`config.mk`:
```
export PLATFORM = asap7
export DESIGN_NAME = rf_word_source
export DESIGN_NICKNAME = d
export VERILOG_FILES = /design/src/rtl/rf_pkg.sv /design/src/rtl/rf_word_fifo.sv /design/src/rtl/rf_word_source.sv
export SDC_FILE = /design/constraint.sdc
export NUM_CORES = 1
export LEC_CHECK = 0
export CAP_MARGIN = 20
export CORE_ASPECT_RATIO = 0.9
export CORE_MARGIN = 1
export CORE_UTILIZATION = 45
export CORNER = WC
export DETAILED_ROUTE_END_ITERATION = 8
export DONT_BUFFER_PORTS = 1
export PLACE_DENSITY = 0.71
export SYNTH_ARGS = -nofsm -noshare
export SYNTH_HDL_FRONTEND = slang
export SYNTH_HIERARCHICAL = 1
export SYNTH_MINIMUM_KEEP_SIZE = 0
export SYNTH_SLANG_ARGS = --single-unit
```
`constraint.sdc`:
```
# times in ps, capacitances in fF
create_clock -name clk -period 1840 [get_ports clk]
set_clock_uncertainty 15 [all_clocks]
set_input_delay 368 -clock clk [delete_from_list [all_inputs] [get_ports clk]]
set_output_delay 368 -clock clk [all_outputs]
set_load 3 [all_outputs]
```
`src/rtl/rf_pkg.sv`:
```
// Shared definitions for the RF command-word path.
// Holds the single-word command codes recognised by both this source and the
// RF controller, the word width, and the byte assembler state type.
package rf_pkg;

  localparam int WORD_W = 16;

  // Commands that are complete in one word (no trailing data word).
  localparam logic [WORD_W-1:0] WAIT_WORD = 16'hFFFF;
  localparam logic [WORD_W-1:0] HALT_WORD = 16'hFFF0;

  typedef enum logic {
    HI_WAIT = 1'b0,
    LO_WAIT = 1'b1
  } asm_state_t;

endpackage

```
`src/rtl/rf_word_fifo.sv`:
```
// Word FIFO for the RF command path.
// Ports:
//   clk, rst   : clock, synchronous active-high reset
//   push/wdata : write request and word
//   pop        : read request (ignored when empty)
//   clr        : discard all contents (priority over push/pop)
//   rdata      : head word, 0 when empty
//   count      : words held, 0..DEPTH
//   full/empty : derived from count
// A push while full is accepted only when a pop happens in the same cycle.
module rf_word_fifo
  import rf_pkg::*;
#(
  parameter int DEPTH = 16
) (
  input  logic                    clk,
  input  logic                    rst,
  input  logic                    push,
  input  logic                    pop,
  input  logic                    clr,
  input  logic [WORD_W-1:0]       wdata,
  output logic [WORD_W-1:0]       rdata,
  output logic [$clog2(DEPTH):0]  count,
  output logic                    full,
  output logic                    empty
);

  localparam int AW = $clog2(DEPTH);

  logic [WORD_W-1:0] mem_q [DEPTH];
  logic [AW-1:0]     rd_ptr_q, rd_ptr_d;
  logic [AW-1:0]     wr_ptr_q, wr_ptr_d;
  logic [AW:0]       count_q,  count_d;
  logic              do_pop, do_push;

  assign empty = (count_q == '0);
  assign full  = (count_q == (AW+1)'(DEPTH));
  assign count = count_q;
  assign rdata = empty ? '0 : mem_q[rd_ptr_q];

  // A pop frees the head slot first, so a full FIFO can still take a word
  // in the same cycle.
  assign do_pop  = pop && !empty && !clr && !rst;
  assign do_push = push && (!full || do_pop) && !clr && !rst;

  always_comb begin
    rd_ptr_d = rd_ptr_q;
    wr_ptr_d = wr_ptr_q;
    count_d  = count_q;
    if (clr) begin
      rd_ptr_d = '0;
      wr_ptr_d = '0;
      count_d  = '0;
    end else begin
      if (do_pop)  rd_ptr_d = rd_ptr_q + AW'(1);
      if (do_push) wr_ptr_d = wr_ptr_q + AW'(1);
      case ({do_push, do_pop})
        2'b10:   count_d = count_q + (AW+1)'(1);
        2'b01:   count_d = count_q - (AW+1)'(1);
        default: count_d = count_q;
      endcase
    end
  end

  always_ff @(posedge clk) begin
    if (rst) begin
      rd_ptr_q <= '0;
      wr_ptr_q <= '0;
      count_q  <= '0;
    end else begin
      rd_ptr_q <= rd_ptr_d;
      wr_ptr_q <= wr_ptr_d;
      count_q  <= count_d;
    end
  end

  // Storage is not reset; rdata is masked by empty instead.
  always_ff @(posedge clk) begin
    if (do_push) mem_q[wr_ptr_q] <= wdata;
  end

endmodule

```
`src/rtl/rf_word_source.sv`:
```
// Transmitter side of the RF controller's 16-bit command-word interface.
// Assembles big-endian words from UART bytes, buffers them, and presents the
// head word with a ready level.
// Ports:
//   clk, rst         : clock, synchronous active-high reset
//   byte_in/valid    : UART byte and its one-cycle strobe
//   inc              : advance request, acted on at its rising edge
//   flush            : one-cycle strobe discarding all buffered data
//   data_out         : head word (0 when empty)
//   ready            : a complete command sits at the head
//   intr             : one-cycle abort pulse (flush or dropped word)
//   count            : words held
//   overflow         : sticky, a word was dropped on a full FIFO
module rf_word_source
  import rf_pkg::*;
#(
  parameter int DEPTH   = 16,
  parameter int TIMEOUT = 5000
) (
  input  logic                    clk,
  input  logic                    rst,
  input  logic [7:0]              byte_in,
  input  logic                    byte_valid,
  input  logic                    inc,
  input  logic                    flush,
  output logic [WORD_W-1:0]       data_out,
  output logic                    ready,
  output logic                    intr,
  output logic [$clog2(DEPTH):0]  count,
  output logic                    overflow
);

  localparam int CNT_W = $clog2(DEPTH) + 1;
  localparam int TW    = (TIMEOUT > 2) ? $clog2(TIMEOUT) : 1;
  localparam logic [TW-1:0] TMAX = TW'(TIMEOUT - 1);

  asm_state_t        state_q, state_d;
  logic [7:0]        hi_q;
  logic [TW-1:0]     timer_q, timer_d;
  logic              inc_prev_q;
  logic              intr_q, intr_d;
  logic              overflow_q, overflow_d;

  logic              latch_hi, push_req, timer_inc;
  logic              pop_req, drop;
  logic              fifo_full, fifo_empty;

  // Assembler: state register
  always_ff @(posedge clk) begin
    if (rst) state_q <= HI_WAIT;
    else     state_q <= state_d;
  end

  // Assembler: next state
  always_comb begin
    state_d = state_q;
    if (flush) begin
      state_d = HI_WAIT;
    end else begin
      case (state_q)
        HI_WAIT: if (byte_valid) state_d = LO_WAIT;
        LO_WAIT: begin
          // A byte arriving on the last allowed cycle still completes the word.
          if (byte_valid)           state_d = HI_WAIT;
          else if (timer_q == TMAX) state_d = HI_WAIT;
        end
        default: state_d = HI_WAIT;
      endcase
    end
  end

  // Assembler: outputs
  always_comb begin
    latch_hi  = 1'b0;
    push_req  = 1'b0;
    timer_inc = 1'b0;
    if (!flush) begin
      case (state_q)
        HI_WAIT: latch_hi  = byte_valid;
        LO_WAIT: begin
          push_req  = byte_valid;
          timer_inc = !byte_valid && (timer_q != TMAX);
        end
        default: ;
      endcase
    end
  end

  always_comb begin
    timer_d = timer_q;
    if (latch_hi)       timer_d = '0;
    else if (timer_inc) timer_d = timer_q + TW'(1);
  end

  always_ff @(posedge clk) begin
    if (rst) timer_q <= '0;
    else     timer_q <= timer_d;
  end

  always_ff @(posedge clk) begin
    if (latch_hi) hi_q <= byte_in;
  end

  // Only the rising edge of inc pops; flush overrides it.
  assign pop_req = inc && !inc_prev_q && !flush;
  // Full and no pop means the new word has nowhere to go.
  assign drop    = push_req && fifo_full && !pop_req;

  always_comb begin
    overflow_d = overflow_q;
    intr_d     = 1'b0;
    if (flush) begin
      overflow_d = 1'b0;
      intr_d     = 1'b1;
    end else if (drop) begin
      overflow_d = 1'b1;
      intr_d     = 1'b1;
    end
  end

  always_ff @(posedge clk) begin
    if (rst) begin
      inc_prev_q <= 1'b0;
      intr_q     <= 1'b0;
      overflow_q <= 1'b0;
    end else begin
      inc_prev_q <= inc;
      intr_q     <= intr_d;
      overflow_q <= overflow_d;
    end
  end

  rf_word_fifo #(
    .DEPTH (DEPTH)
  ) u_fifo (
    .clk   (clk),
    .rst   (rst),
    .push  (push_req),
    .pop   (pop_req),
    .clr   (flush),
    .wdata ({hi_q, byte_in}),
    .rdata (data_out),
    .count (count),
    .full  (fifo_full),
    .empty (fifo_empty)
  );

  // WAIT/HALT stand alone; anything else needs its data word behind it.
  assign ready = (!fifo_empty && (data_out == WAIT_WORD || data_out == HALT_WORD))
              || (count > CNT_W'(1));

  assign intr     = intr_q;
  assign overflow = overflow_q;

endmodule

```
==> results.cfg, run 1 <==
[floorplan]
dieArea_sq_um = 541.3
io_pins = 37
die_w_um = 24.41
die_h_um = 22.17
placementRows = 74
start_util_pct = 45.55
coreArea_sq_um = 446.7

[setup_path]
startpoint_type = flip-flop
crit_slowest_cell = DFFHQNx2
cp.depth = 10
reg2reg_to = u_fifo/count[4]
cp_num_buf_inv = 2
path_delay_family = simple AND/OR/NAND/NOR gates
crit_fanout = 47
timing.rr.start = u_fifo/count[1]
r2r_cells = 11
crit_arrival_ps = 960
critical-path-max-stage-delay_ps = 145
required_ps = 1457
r2r_setup_slack_ps = 1133
crit_path_end = ready
critPathKind = flip-flop to output pin
end_kind = output pin
crit_chain = INVx2 > BUFx2 > OA211x2 > OR3x1 > AND3x1 > OA21x2 > OR4x1 > NAND2x1 > AND5x1 > OR5x1

[yosys]
avgSynthCellArea_sq_um = 0.1244
seq_area_frac_synth_pct = 42.71
ys_seq_elements = 298
ys_types = 33
syn-instance-count = 1635
ys.warnings.count = 33
synth_fp_nets = 1649
synth_area_sq_um = 203.5

[routing]
drcViolationCount = 0
wl_m2_um = 1778
wl_m4_um = 373
avgRoutedWirePerCell_um = 2.378
dr.first_iter.drc_count = 306
antenna_left = 0
drt_pre_antenna_iters = 6
viasPerCell = 7.780
totalWireLength_um = 4050
vias = 13250
dr_wl_m3_um = 1824

[timing]
report.final.slew_viol_count = 0
fin_crit_sh_pct = 73.00
hold_viol_final = 0
whs_ps = 82.21
worst-slew-pin-transition_ps = 269.8
relSlewSlack_pct = 15.68
min_period_ps = 1343
grt_setup_unrepaired = false
final.setup.tns_ps = 0
clock.fmax_mhz = 744.4
setup_viol = 0

[cells_and_area]
fillers = 2138
n_antenna_cell = 0
drive_gt1_share_pct = 25.59
fin_util_pct = 46.19
area.growth.synth_to_final_pct = 1.397
nets = 1559
final_area_sq_um = 206.3

[clocking]
numCtsBuffers = 17
cts-root-buf = BUFx8
clockBufferDepth = 3
cts_max_level = 1
postCtsSetupBuffers = 0
cts_tree = done
clk_pin_slew_ps = 26
cts_resized = 0
worstSkewPairLatency_ps = 122
cts_hold_buf = 0
clock_sinks = 298

[global_routing]
grt_use_total_pct = 8.929
grt_pass1_vias = 11490
grt_pass1_wl_um = 6184
overflow = 0
grt_max_degree = 90

[placement]
portBuffers = 0
place_area_sq_um = 199.6
dpl.hpwl_um = 2484
place_congestion = 0.5607

[pwr]
total_leakage_power_nw = 2773
power.total_mw = 0.2803
ir_drop_v = 0.0006527
power.density_nw_per_um2 = 1358

[hold_path]
hp-class = flip-flop to flip-flop
worstHoldStart = u_fifo/mem_q[10][15]

[flow_run]
maxCapViolations = 0

[run_status]
outcome = finished clean
-- final cells by class --
type,instances,area [sq um],area share (%)
sequential,298,86.96,42.15
multi-input combinational,1042,99.38,48.17
inverter,164,7.217,3.498
timing repair buffer,22,1.735,0.8410
clock buffer,27,6.313,3.060
tap,148,4.316,2.092
clock inverter,2,0.3937,0.1908
-- cells by family after synthesis --
| group | after synthesis | share of synthesized area (%) |
|---|---|---|
| AOI/OAI and AO/OA | 435 | 22.01 |
| xor gates and xnor gates | 9 | 0.7166 |
| adders and majority gates | 1 | 0.1003 |
| buffers and inverters | 295 | 8.449 |
| DFF | 298 | 42.71 |
| and+or+nand+nor | 597 | 26.02 |
-- how the worst min path moves through the flow --
stage | endpoint | slack, ps | depth (start not counted)
global route | u_fifo/mem_q[15][4] | 84 | 2
detailed placement | u_fifo/mem_q[10][14] | 82 | 2
CTS | u_fifo/mem_q[10][9] | 83 | 2
finish | u_fifo/mem_q[10][15] | 82 | 2
global placement | u_fifo/mem_q[10][6] | 81 | 2
floorplan | u_fifo/mem_q[10][10] | 80 | 2
-- per-layer routing --
layer / vias to the layer above / GRT usage (%) / share of wire [%]
M7: - / 0 / 0
M6: 0 / 0 / 0
M5: 0 / 1.280 / 1.8
M4: 54 / 1.630 / 9.2
M3: 711 / 16.89 / 45
M2: 7273 / 23.76 / 44
M1: 5212 / - / -
-- through the flow --
stage                     std cells  setup slack [ps]
after detailed placement       1674             637.7
final                          1703             496.7
after global routing           1703             472.4
after CTS                      1703             503.6
after floorplan                1635             876.8
after global placement         1674             637.0
-- cell usage after synthesis, drive strengths merged --
library cell	count	area, sq um
DFFHQN	298	86.90
NOR2	115	10.06
AOI21	1	0.1166
NAND3	1	0.1604
AND2	39	3.412
OR3	83	7.275
XNOR2	5	0.8165
OR5	5	0.5832
AND3	51	4.461
AND5	5	0.5832
NAND2	274	23.97
INV	164	7.188
OAI21	10	1.166
FA	1	0.2041
OA211	134	15.63
OR4	8	0.8311
BUF	131	10.00
OR2	5	0.4666
AO21	136	11.90
AOI211	1	0.1750
XOR2	4	0.6415
AO221	1	0.1458
AND4	11	1.137
OA21	151	15.41
AO211	1	0.2333
-- registers in the layout (all words and copies together), names as in the netlist, named ones only --
name,cells
overflow,1
u_fifo/rd_ptr_q,4
u_fifo/count,5
inc_prev_q,1
intr,1
hi_q,8
u_fifo/mem_q,256
u_fifo/wr_ptr_q,4
state_q,1
timer_q,13
-- where the power goes --
group / leakage (nW) / internal (mW) / switching [mW]
clock network: 135 / 0.0555 / 0.0506
registers: 954 / 0.155 / 0.00163
logic: 1680 / 0.00767 / 0.00736
-- worst reg2reg max path: cells and delay by family (launching register included) --
family	cells	stage delay, ps
AO/OA/AOI/OAI	3	84
adder cells (fa/ha/maj)	1	40
AND/OR/NAND/NOR	4	310
flip-flops	1	106
buffers and inverters	3	125
-- placed cells by master (no fill, tap or decap), types with 2 or more instances in the layout --
cell type and instances:
DFFHQNx1 295, NAND2x1 274, INVx1 161, OA21x2 151
AO21x1 136, OA211x2 134, NOR2x1 115, OR3x1 82
AND3x1 51, AND2x2 39, BUFx2 24, BUFx16f 14
AND4x1 10, OAI21x1 10, OR4x1 7, AND5x1 5
OR5x1 5, OR2x2 4, XOR2x2 4, BUFx10 4
XNOR2x2 4, BUFx8 3, INVx2 3, DFFHQNx2 2
No activity file was read; power rests on OpenSTA's default activity.
==> inputs of run 2 (changes only) <==
--- a/config.mk
+++ b/config.mk
@@ -12,7 +12,7 @@
 export CORNER = WC
 export DETAILED_ROUTE_END_ITERATION = 8
 export DONT_BUFFER_PORTS = 1
-export PLACE_DENSITY = 0.71
+export PLACE_DENSITY = 0.73
 export SYNTH_ARGS = -nofsm -noshare
 export SYNTH_HDL_FRONTEND = slang
 export SYNTH_HIERARCHICAL = 1
==> constraint.sdc (replaced) <==
# times in ps, capacitances in fF
create_clock -name clk -period 1180 [get_ports clk]
set_clock_uncertainty 15 [all_clocks]
set_input_delay 236 -clock clk [delete_from_list [all_inputs] [get_ports clk]]
set_output_delay 236 -clock clk [all_outputs]
set_load 3 [all_outputs]
==> results.cfg, run 2 (synthesized netlist as in run 1, its figures left out) <==
[timing]
relSlewSlack_pct = 13.64
clock.fmax_mhz = 883.1
min_period_ps = 1132
grt_setup_unrepaired = false
report.final.slew_viol_count = 0
final.setup.tns_ps = 0
fin_crit_sh_pct = 95.97
worst-slew-pin-transition_ps = 276.4
whs_ps = 80.68
setup_viol = 0
hold_viol_final = 0

[routing]
drt_pre_antenna_iters = 4
dr_wl_m3_um = 2054
viasPerCell = 7.879
wl_m2_um = 1712
wl_m4_um = 488
antenna_left = 0
dr.first_iter.drc_count = 341
totalWireLength_um = 4332
drcViolationCount = 0
vias = 13470
avgRoutedWirePerCell_um = 2.533

[placement]
place_area_sq_um = 200.3
portBuffers = 0
place_congestion = 0.5720
dp_cells = 1679
dpl.hpwl_um = 2563

[clocking]
clockBufferDepth = 3
cts_max_level = 1
cts_tree = done
clk_pin_slew_ps = 24
cts-root-buf = BUFx8
cts_hold_buf = 0
postCtsSetupBuffers = 0
cts_resized = 0
numCtsBuffers = 18
worstSkewPairLatency_ps = 126
clock_sinks = 298

[setup_path]
required_ps = 929
timing.rr.start = state_q
crit_slowest_cell = DFFHQNx3
reg2reg_to = u_fifo/mem_q[4][14]
crit_fanout = 49
crit_arrival_ps = 881
end_kind = output pin
crit_chain = BUFx6f > NAND2x1 > OA211x2 > OR3x1 > AND3x1 > OA21x2 > OR4x1 > NAND2x1 > AND5x1 > OR5x1
path_delay_family = simple AND/OR/NAND/NOR gates
r2r_setup_slack_ps = 482
critPathMostFrequentCell = NAND2x1
startpoint_type = flip-flop
cp.depth = 10
cp_num_buf_inv = 1
r2r_cells = 8
crit_path_end = ready
critical-path-max-stage-delay_ps = 196
critPathKind = flip-flop to output pin

[global_routing]
grt_pass1_wl_um = 6562
overflow = 0
grt_use_total_pct = 9.615
grt_pass1_vias = 11950
grt_max_degree = 65

[floorplan]
start_util_pct = 45.55
io_pins = 37
die_w_um = 24.41
die_h_um = 22.17
placementRows = 74
coreArea_sq_um = 446.7
dieArea_sq_um = 541.3

[cells_and_area]
area.growth.synth_to_final_pct = 2.042
final_common_cell = DFFHQNx1
fin_cells = 1710
final_area_sq_um = 207.6
largest-register = u_fifo/mem_q
n_antenna_cell = 0
largest_register_ffs = 256
top_regs = u_fifo/mem_q (256), timer_q (13), hi_q (8)
nets = 1565
fillers = 2135
drive_gt1_share_pct = 25.93
final_cell_mix = DFFHQNx1 (295), NAND2x1 (274), INVx1 (161), OA21x2 (151), AO21x1 (136)

[pwr]
ir_drop_v = 0.0008387
power.density_nw_per_um2 = 2147
total_leakage_power_nw = 2810
power.total_mw = 0.4457

[run_status]
outcome = finished clean

[flow_run]
maxCapViolations = 0

[hold_path]
hp-class = input pin to flip-flop
[run 2: cell types whose count changed in the layout (fill, tap and decap cells not counted), sizes merged]
cell / delta
INV: -1
BUF: +8
[run 2: per-layer routing]
metal | GRT usage [%] | vias to the layer above | share of wire [%]
M4 | 1.969 | 56 | 11
M2 | 24.09 | 7393 | 40
M7 | 0 | - | 0
M5 | 1.302 | 0 | 1.8
M3 | 19.36 | 800 | 47
M1 | - | 5224 | -
M6 | 0 | 0 | 0
[run 2: stage by stage]
| step | util [%] | setup slack (ps) |
|---|---|---|
| floorplan | - | 348.8 |
| finish | 46.48 | 47.60 |
| CTS | 46.48 | 53.55 |
| detailed placement | 44.84 | 192.7 |
| global route | 46.48 | 27.10 |
| global placement | 44.84 | 190.9 |
[run 2: area by class of cell]
type	count	area [sq um]	area share, %
clock inverter	1	0.4082	0.1966
multi-input combinational	1042	99.38	47.87
sequential	298	86.96	41.88
tap	148	4.316	2.079
timing repair buffer	27	2.406	1.159
clock buffer	30	6.940	3.343
inverter	164	7.217	3.476
[run 2: report_power, final]
part	leakage [nW]	total (mW)	switching, mW	internal, mW
clock network	149	0.176	0.0814	0.0947
logic	1710	0.0245	0.0108	0.0120
registers	954	0.245	0.00263	0.241
total	2810	0.446	0.0949	0.348
[run 2: worst min path at each step]
stage	from	endpoint	depth (start not counted)
after floorplan	u_fifo/mem_q[10][10]	u_fifo/mem_q[10][10]	2
after global placement	u_fifo/mem_q[10][9]	u_fifo/mem_q[10][9]	2
after detailed placement	u_fifo/mem_q[10][9]	u_fifo/mem_q[10][9]	2
after CTS	rst	state_q	1
after global routing	rst	state_q	1
final	rst	state_q	1
[run 2: worst reg2reg max path: cells and delay by family (launching register included)]
kind / cells / stage delay (ps)
AND/OR/NAND/NOR: 3 / 260
buffers and inverters: 3 / 194
AO/OA/AOI/OAI: 2 / 127
flip-flops: 1 / 87
==> inputs of run 3 (changes only) <==
--- a/config.mk
+++ b/config.mk
@@ -6,13 +6,15 @@
 export NUM_CORES = 1
 export LEC_CHECK = 0
 export CAP_MARGIN = 20
+export CELL_PAD_IN_SITES_DETAIL_PLACEMENT = 2
+export CELL_PAD_IN_SITES_GLOBAL_PLACEMENT = 2
 export CORE_ASPECT_RATIO = 0.9
 export CORE_MARGIN = 1
-export CORE_UTILIZATION = 45
+export CORE_UTILIZATION = 38
 export CORNER = WC
 export DETAILED_ROUTE_END_ITERATION = 8
 export DONT_BUFFER_PORTS = 1
-export PLACE_DENSITY = 0.73
+export PLACE_DENSITY = 0.87
 export SYNTH_ARGS = -nofsm -noshare
 export SYNTH_HDL_FRONTEND = slang
 export SYNTH_HIERARCHICAL = 1
==> results.cfg, run 3 (synthesized netlist as in run 1, its figures left out) <==
[run_status]
outcome = finished clean

[routing]
avgRoutedWirePerCell_um = 2.747
totalWireLength_um = 4752
dr.first_iter.drc_count = 257
antenna_left = 0
drcViolationCount = 0
vias = 13560
viasPerCell = 7.839
drt_pre_antenna_iters = 4

[floorplan]
io_pins = 37
die_w_um = 26.39
placementRows = 81
die_h_um = 23.95
dieArea_sq_um = 632.1
start_util_pct = 38.20
coreArea_sq_um = 532.6

[clocking]
cts_hold_buf = 0
clockBufferDepth = 3
cts_max_level = 1
numCtsBuffers = 19
cts_tree = done
clk_pin_slew_ps = 23
cts_resized = 0
postCtsSetupBuffers = 0
worstSkewPairLatency_ps = 125
clock_sinks = 298
cts-root-buf = BUFx8

[cells_and_area]
nets = 1570
n_antenna_cell = 0
largest_register_ffs = 256
largest-register = u_fifo/mem_q
drive_gt1_share_pct = 26.21
top_regs = u_fifo/mem_q (256), timer_q (13), hi_q (8)
final_common_cell = DFFHQNx1
final_cell_mix = DFFHQNx1 (295), NAND2x1 (274), INVx1 (161), OA21x2 (151), AO21x1 (136)
area.growth.synth_to_final_pct = 2.644

[pwr]
total_leakage_power_nw = 2830
power.density_nw_per_um2 = 2180
ir_drop_v = 0.001212
power.total_mw = 0.4554

[timing]
clock.fmax_mhz = 879.3
fin_ws_ps = 42.67
worst-slew-pin-transition_ps = 264.9
fin_crit_sh_pct = 96.38
min_period_ps = 1137
grt_setup_unrepaired = false
relSlewSlack_pct = 17.22
final.setup.tns_ps = 0
setup_viol = 0
whs_ps = 82.64
hold_viol_final = 0
report.final.slew_viol_count = 0

[flow_run]
maxCapViolations = 0

[global_routing]
grt_pass1_vias = 12920
gr-usage-m3_pct = 18.96
grt_pass1_wl_um = 7139
grt_max_degree = 46
overflow = 0
global_route.usage.m2_pct = 20.83
grt_use_total_pct = 8.793
grtUsagem4_pct = 1.651
top_usage_layer = M2

[placement]
portBuffers = 0
place_congestion = 0.5344
post-place-ws_ps = 182.1
dpl.hpwl_um = 2966

[setup_path]
r2r_cells = 8
startpoint_type = flip-flop
cp.depth = 10
r2r_setup_slack_ps = 481
critPathKind = flip-flop to output pin
path_delay_family = simple AND/OR/NAND/NOR gates
crit_fanout = 39
cp_num_buf_inv = 2
crit_chain = INVx2 > BUFx6f > OA211x2 > OR3x1 > AND3x1 > OA21x2 > AND4x1 > AND4x1 > AND5x1 > OR5x1
crit_slowest_cell = DFFHQNx2
required_ps = 929
critPathMostFrequentCell = AND4x1
reg2reg_to = u_fifo/mem_q[13][12]
end_kind = output pin
crit_arrival_ps = 886
critical-path-max-stage-delay_ps = 149
timing.rr.start = state_q

[hold_path]
hp-class = flip-flop to flip-flop
whs_path_depth = 2
hold_end = u_fifo/mem_q[10][3]
worstHoldStart = u_fifo/mem_q[10][3]
[run 3: changes by cell type in the layout (fill, tap and decap cells not counted)]
cell	before	now
BUFx10	3	5
BUFx2	25	20
BUFx3	1	6
BUFx4f	2	4
BUFx5	3	4
BUFx6f	4	3
CKINVDCx5p33	0	1
CKINVDCx9p33	1	0
INVx5	0	1
INVx6	0	1
[run 3: worst max-delay path by stage]
stage          startpoint    end  slack (ps)
3_5_place_dp    flip-flop  ready         182
2_1_floorplan   flip-flop  ready         349
5_1_grt         flip-flop  ready          12
4_1_cts         flip-flop  ready          41
6_report        flip-flop  ready          43
3_3_place_gp    flip-flop  ready         187
[run 3: through the flow]
stage	cell area (sq um)	util (%)	instances
after floorplan	203.5	-	1635
after global placement	201.0	37.74	1697
after detailed placement	201.0	37.74	1697
after CTS	208.8	39.21	1730
after global routing	208.8	39.21	1730
final	208.8	39.21	1730
[run 3: layout make-up]
| type | count | area, sq um |
|---|---|---|
| inverters | 164 | 7.217 |
| multi-input cells | 1042 | 99.38 |
| flip-flops and latches | 298 | 86.96 |
| clock inverters | 3 | 0.5395 |
| fillers | 3110 | 323.8 |
| clock buffers | 30 | 7.290 |
| repair buffers | 31 | 2.741 |
| well taps | 162 | 4.724 |
[run 3: power breakdown]
group / leakage [nW] / internal, mW / switching, mW
registers: 954 / 0.241 / 0.00264
clock network: 159 / 0.101 / 0.0845
logic: 1720 / 0.0120 / 0.0112
total: 2830 / 0.354 / 0.0984
[run 3: worst register-to-register path, stage by stage (launching register included)]
cell and delay [ps]:
DFFHQNx1 87, INVx1 20, AND3x1 52, INVx1 39, AOI211x1 88, AND3x1 162
BUFx2 134, NOR2x1 53, AO21x1 39
[run 3: metal layers]
metal	vias up	wire length, um
M5	0	74
M1	5235	-
M3	499	2393
M7	-	0
M6	0	0
M4	58	319
M2	7770	1966
